**src/rtl/io_post_buffer.sv**
```systemverilog
// io_post_buffer: posts CPU IO writes into a small ordered FIFO and replays them to the IO domain.
// Depth is 1 entry by default; define POSTBUF_DEPTH2_EN for a 2-entry buffer.
module io_post_buffer (
    input  logic        CLK,
    input  logic        nRES,
    input  logic [23:1] A,
    input  logic [15:0] D,
    input  logic        nUDS,
    input  logic        nLDS,
    input  logic        nWE,
    input  logic        BACT,
    input  logic        IOPWCS,
    output logic        PostACK,
    output logic        PostEmpty,
    output logic        PostFull,
    output logic        IOREQ,
    output logic [23:1] IOA,
    output logic [15:0] IOD,
    output logic        IOnUDS,
    output logic        IOnLDS,
    input  logic        IOACK
);
`ifdef POSTBUF_DEPTH2_EN
    localparam logic [1:0] DEPTH = 2'd2;
`else
    localparam logic [1:0] DEPTH = 2'd1;
`endif
    typedef enum logic {WAIT, ACKED} cap_e;
    typedef enum logic [1:0] {IDLE, REQ, RECOV} drn_e;
    logic [40:0] mem_q [4];
    logic [40:0] head;
    logic [1:0]  wptr_q, wptr_d, rptr_q, rptr_d, cnt_q, cnt_d;
    cap_e        cap_q;
    drn_e        drn_q;
    logic        postack_q, ioreq_q, iouds_q, iolds_q;
    logic [23:1] ioa_q;
    logic [15:0] iod_q;
    logic        push, pop;

    assign PostEmpty = cnt_q == 2'd0;
    assign PostFull  = cnt_q == DEPTH;
    // stall decision uses the pre-edge full flag, so a pop frees the slot one cycle later
    assign push      = BACT & IOPWCS & ~nWE & ~PostFull & (cap_q == WAIT);
    assign pop       = (drn_q == REQ) & IOACK;
    assign head      = mem_q[rptr_q];

    always_comb begin
        wptr_d = push ? ((wptr_q == DEPTH - 2'd1) ? 2'd0 : wptr_q + 2'd1) : wptr_q;
        rptr_d = pop ? ((rptr_q == DEPTH - 2'd1) ? 2'd0 : rptr_q + 2'd1) : rptr_q;
        cnt_d  = cnt_q + {1'b0, push} - {1'b0, pop};
    end

    always_ff @(posedge CLK) begin
        if (push) mem_q[wptr_q] <= {A, D, nUDS, nLDS};
    end

    always_ff @(posedge CLK or negedge nRES) begin
        if (!nRES) begin
            wptr_q    <= 2'd0;
            rptr_q    <= 2'd0;
            cnt_q     <= 2'd0;
            cap_q     <= WAIT;
            drn_q     <= IDLE;
            postack_q <= 1'b0;
            ioreq_q   <= 1'b0;
            ioa_q     <= '0;
            iod_q     <= '0;
            iouds_q   <= 1'b1;
            iolds_q   <= 1'b1;
        end else begin
            wptr_q <= wptr_d;
            rptr_q <= rptr_d;
            cnt_q  <= cnt_d;
            case (cap_q)
                WAIT: if (push) begin
                    cap_q     <= ACKED;
                    postack_q <= 1'b1;
                end
                ACKED: if (!BACT) begin
                    cap_q     <= WAIT;
                    postack_q <= 1'b0;
                end
            endcase
            case (drn_q)
                IDLE: if (!PostEmpty) begin
                    drn_q   <= REQ;
                    ioreq_q <= 1'b1;
                    {ioa_q, iod_q, iouds_q, iolds_q} <= head;
                end
                REQ: if (IOACK) begin
                    drn_q   <= RECOV;
                    ioreq_q <= 1'b0;
                end
                RECOV: drn_q <= IDLE;
                default: begin
                    drn_q   <= IDLE;
                    ioreq_q <= 1'b0;
                end
            endcase
        end
    end

    assign PostACK = postack_q;
    assign IOREQ   = ioreq_q;
    assign IOA     = ioa_q;
    assign IOD     = iod_q;
    assign IOnUDS  = iouds_q;
    assign IOnLDS  = iolds_q;
endmodule

```
**config.mk**
```make
export PLATFORM = ihp-sg13g2
export DESIGN_NAME = io_post_buffer
export DESIGN_NICKNAME = d
export VERILOG_FILES = /design/src/rtl/io_post_buffer.sv
export SDC_FILE = /design/constraint.sdc
export NUM_CORES = 1
export LEC_CHECK = 0
export ABC_AREA = 1
export BUFFER_PORTS_ARGS = -buffer_cell sg13g2_buf_2
export CORE_MARGIN = 20
export CORE_UTILIZATION = 60
export DETAILED_ROUTE_END_ITERATION = 8
export GPL_TIMING_DRIVEN = 0
export PLACE_DENSITY_LB_ADDON = 0.05
export RECOVER_POWER = 50
export REMOVE_ABC_BUFFERS = 1
export SYNTH_ARGS = -nofsm -noshare
export SYNTH_HDL_FRONTEND = slang
export SYNTH_SLANG_ARGS = --single-unit
```
**constraint.sdc**
```tcl
create_clock -name CLK -period 3.5 [get_ports CLK]
set_clock_uncertainty 0.15 [all_clocks]
set_input_delay 0.525 -clock CLK [delete_from_list [all_inputs] [get_ports CLK]]
set_output_delay 0.525 -clock CLK [all_outputs]
set_load 0.005 [all_outputs]
```
==> key figures <==
STA
  • Max Slew Vio Count: 0
  • Max transition margin: 0.838
  • Ratio of final minimum period to clock period: 0.731
  • Pins over their fanout limit: 0
  • Final min period: 2.56 ns
  • Tightest Pin Transition: 0.407 ns
  • Final hold slack: 0.135 ns
  • Number of setup violations in the final report: 0
  • FMAX: 0.391 GHz
  • RSZ-0062 raised after global routing: false
  • Final hold vios: 0

Pwr
  • Clk network pwr share: 0.212
  • Int Power: between 6000 and 7000 uW
  • Leak: 0.649 uW
  • Comb pwr share: 0.226
  • Cell Pwr Density: 443 nW/um^2
  • Switch share: 0.245
  • VDD IR max: about 8000 uV
  • Tot Pwr: 9210 uW
  • P_sw: 2260 uW
  • Sequential share of power: 0.562

Synthesis
  • YS warnings: 1
  • Mapped Avg Cell Area: between 15 and 20 sq um
  • Synth Instances: 1039
  • Sequential share of the synthesized area: 0.586
  • Synthesis-stage register bit count: approximately 220
  • Synth cell types: 24
  • Post-Syn Area: 18100 sq um

Die
  • Rows: 45
  • Core Area: 29500 sq um
  • Full die area: 45600 sq um
  • Tap Cells: 0
  • IO Pins: 92
  • Die height: 213 um
  • Chip width: 213 um
  • Initial Util: 0.613

Worst setup path
  • Internal reg-to-reg setup slack: between 0.9 and 1 ns
  • Arrival @ worst endpoint: around 2.6 ns
  • Reg2reg path depth: 12
  • Worst Path Max Fanout: 8
  • Crit Path Category: reg2reg
  • Worst Setup Start Kind: flop
  • Critical R2R Launch: rptr_q[0]$_DFFE_PN0P_
  • Worst EP required: approximately 3.5 ns
  • Crit. Startpoint: rptr_q[0]$_DFFE_PN0P_
  • Reg-to-reg endpoint: IOD[10]$_DFFE_PN0P_
  • CP Capture Type: flop

Hold path
  • Hold path start: IOD[8]$_DFFE_PN0P_
  • Worst Hold End: IOD[8]$_DFFE_PN0P_
  • Hold crit path type: reg2reg
  • Hold path depth: 2

Detailed routing
  • DRT antenna net count: 0
  • Routed wl Metal3: 15.4 mm
  • Vias per cell: 5.63
  • DRC: 0
  • Metal4 wire length: 957 um
  • 1st-iter DRT viols: between 300 and 400
  • Via count: 7687
  • Avg WL per Cell: 25.4 um
  • Metal2 Routed Length: 18.3 mm
  • TritonRoute pass-1 iters: 4
  • Post-Route WL: between 30 and 40 mm

Global route
  • Global routing's busiest layer: Metal2
  • Gr usage total: 0.101
  • Largest net degree at the start of global routing: 9
  • Metal4 Usage GRT: 0.00108
  • Initial antenna violation count: 0
  • First-pass GRT wire length: around 54 mm
  • Number of global-route vias before repair: a little under 8000
  • Routing usage on Metal2: 0.252
  • Congestion Overflow GR: 0
  • Metal3 Usage GRT: 0.162

Status
  • Status: completed

Final layout
  • Share of layout cells above drive strength 1: 0.0615
  • Commonest non-fill, non-tap cell in the layout: dfrbpq_1
  • Nets: 1413
  • Core Util, Final: 0.706
  • N_diodes: 0
  • Cell area after layout: 20800 sq um
  • Most frequent cells in the layout: dfrbpq_1, nand2_1, o21ai_1, tiehi, buf_1
  • Area growth from synthesis to layout: 15.1%

Clock network
  • CTS sink count: 216
  • Clock tree buffer depth: 3
  • Hold Buf Count CTS: 0
  • Clock transition at path regs: 0.03 ns
  • Post-cts gate resize count: 0
  • Skew-Pair Late Insertion Delay: 0.31 ns
  • CTS H-tree lvls: 2
  • Clock root buffer: buf_8
  • CTS tree: done
  • Post-CTS Setup Bufs: 0
  • Num CTS Buffers: 32

Placement
  • GP Congestion: 0.501
  • Placed Instance Area: 19500 sq um
  • Hpwl dp: 25.7 mm
  • Port bufs: 91

Run
  • Max Cap Viol: 0
## flip-flops by register name (all words and copies together), names as in the netlist, 2 cells and up
name    count
IOD        16
cnt_q       2
rptr_q      2
mem_q     164
IOA        23
wptr_q      2
drn_q       2
## worst max-delay path by stage
stage | to | slack, ns | cells past startpoint
floorplan | mem_q[2][0]$_DFFE_PP_ | 0.39 | 6
global placement | mem_q[1][25]$_DFFE_PP_ | -1.17 | 7
detailed placement | mem_q[3][25]$_DFFE_PP_ | 0.88 | 12
CTS | IOD[10]$_DFFE_PN0P_ | 0.95 | 12
global route | IOD[10]$_DFFE_PN0P_ | 0.70 | 12
finish | IOD[10]$_DFFE_PN0P_ | 0.94 | 12
## area by class of cell
type | count | area (sq um)
multi-input combinational | 691 | 5750
inverter | 61 | 356
tie | 164 | 1190
clock buffer | 33 | 1390
sequential | 216 | 10600
fill | 1456 | 8680
timing repair buffer | 200 | 1530
## logic make-up after synthesis
group                  share of synthesized area
AND/OR/NAND/NOR                            0.206
AO/OA/AOI/OAI                              0.112
other                                   0.000402
buffers and inverters                     0.0949
XOR/XNOR                                0.000804
flip-flops                                 0.586
## stage by stage
step,instances,TNS [ns],worst slack (ns)
floorplan,1132,0,0.386
global placement,1223,-159.92,-1.17
detailed placement,1332,0,0.881
CTS,1365,0,0.953
global route,1365,0,0.697
finish,1365,0,0.942
## critical path, stage by stage, from the launching register on
cell and delay [ns]:
dfrbpq_1 0.20, buf_1 0.19, buf_1 0.22, inv_1 0.09, buf_1 0.22, buf_1 0.27, nor2_1 0.13, inv_2 0.06
buf_1 0.25, buf_1 0.30, nor2b_1 0.08, nor3_1 0.17, o21ai_1 0.08
## synthesized netlist by cell type
library cell  instances  area, sq um
nand3_1               9         81.6
buf_2                 6         54.4
a21oi_1              43          390
nor3_2                1         16.3
nor2_1              123          893
nand2_1             177         1280
nor2b_1              78          708
inv_1                55          299
xnor2_1               1         14.5
tiehi                 1         7.26
buf_8                24          566
inv_4                 1         10.9
buf_4                 9          131
inv_2                 4         29.0
o21ai_1             174         1580
or4_1                 1         14.5
a21o_1                2         25.4
nand2_2               1         10.9
dfrbpq_1            216        10600
buf_1                21          152
a22oi_1               3         32.5
buf_16               10          454
inv_8                 1         18.1
nor3_1               78          708
## layer usage
layer	part of all wire	vias up
Metal2	0.53	3499
Metal5	0.00040	-
Metal4	0.028	2
Metal3	0.45	136
Metal1	-	4050
## power by group through the flow
stage	clock (uW)	combinational [uW]	sequential [uW]
after floorplan	0	1340	5150
after global placement	0	1950	5240
after detailed placement	0	2120	5200
after CTS	1960	2140	5180
after global routing	2050	2370	5250
final	1960	2080	5180
(Power assumes the default switching activity.)
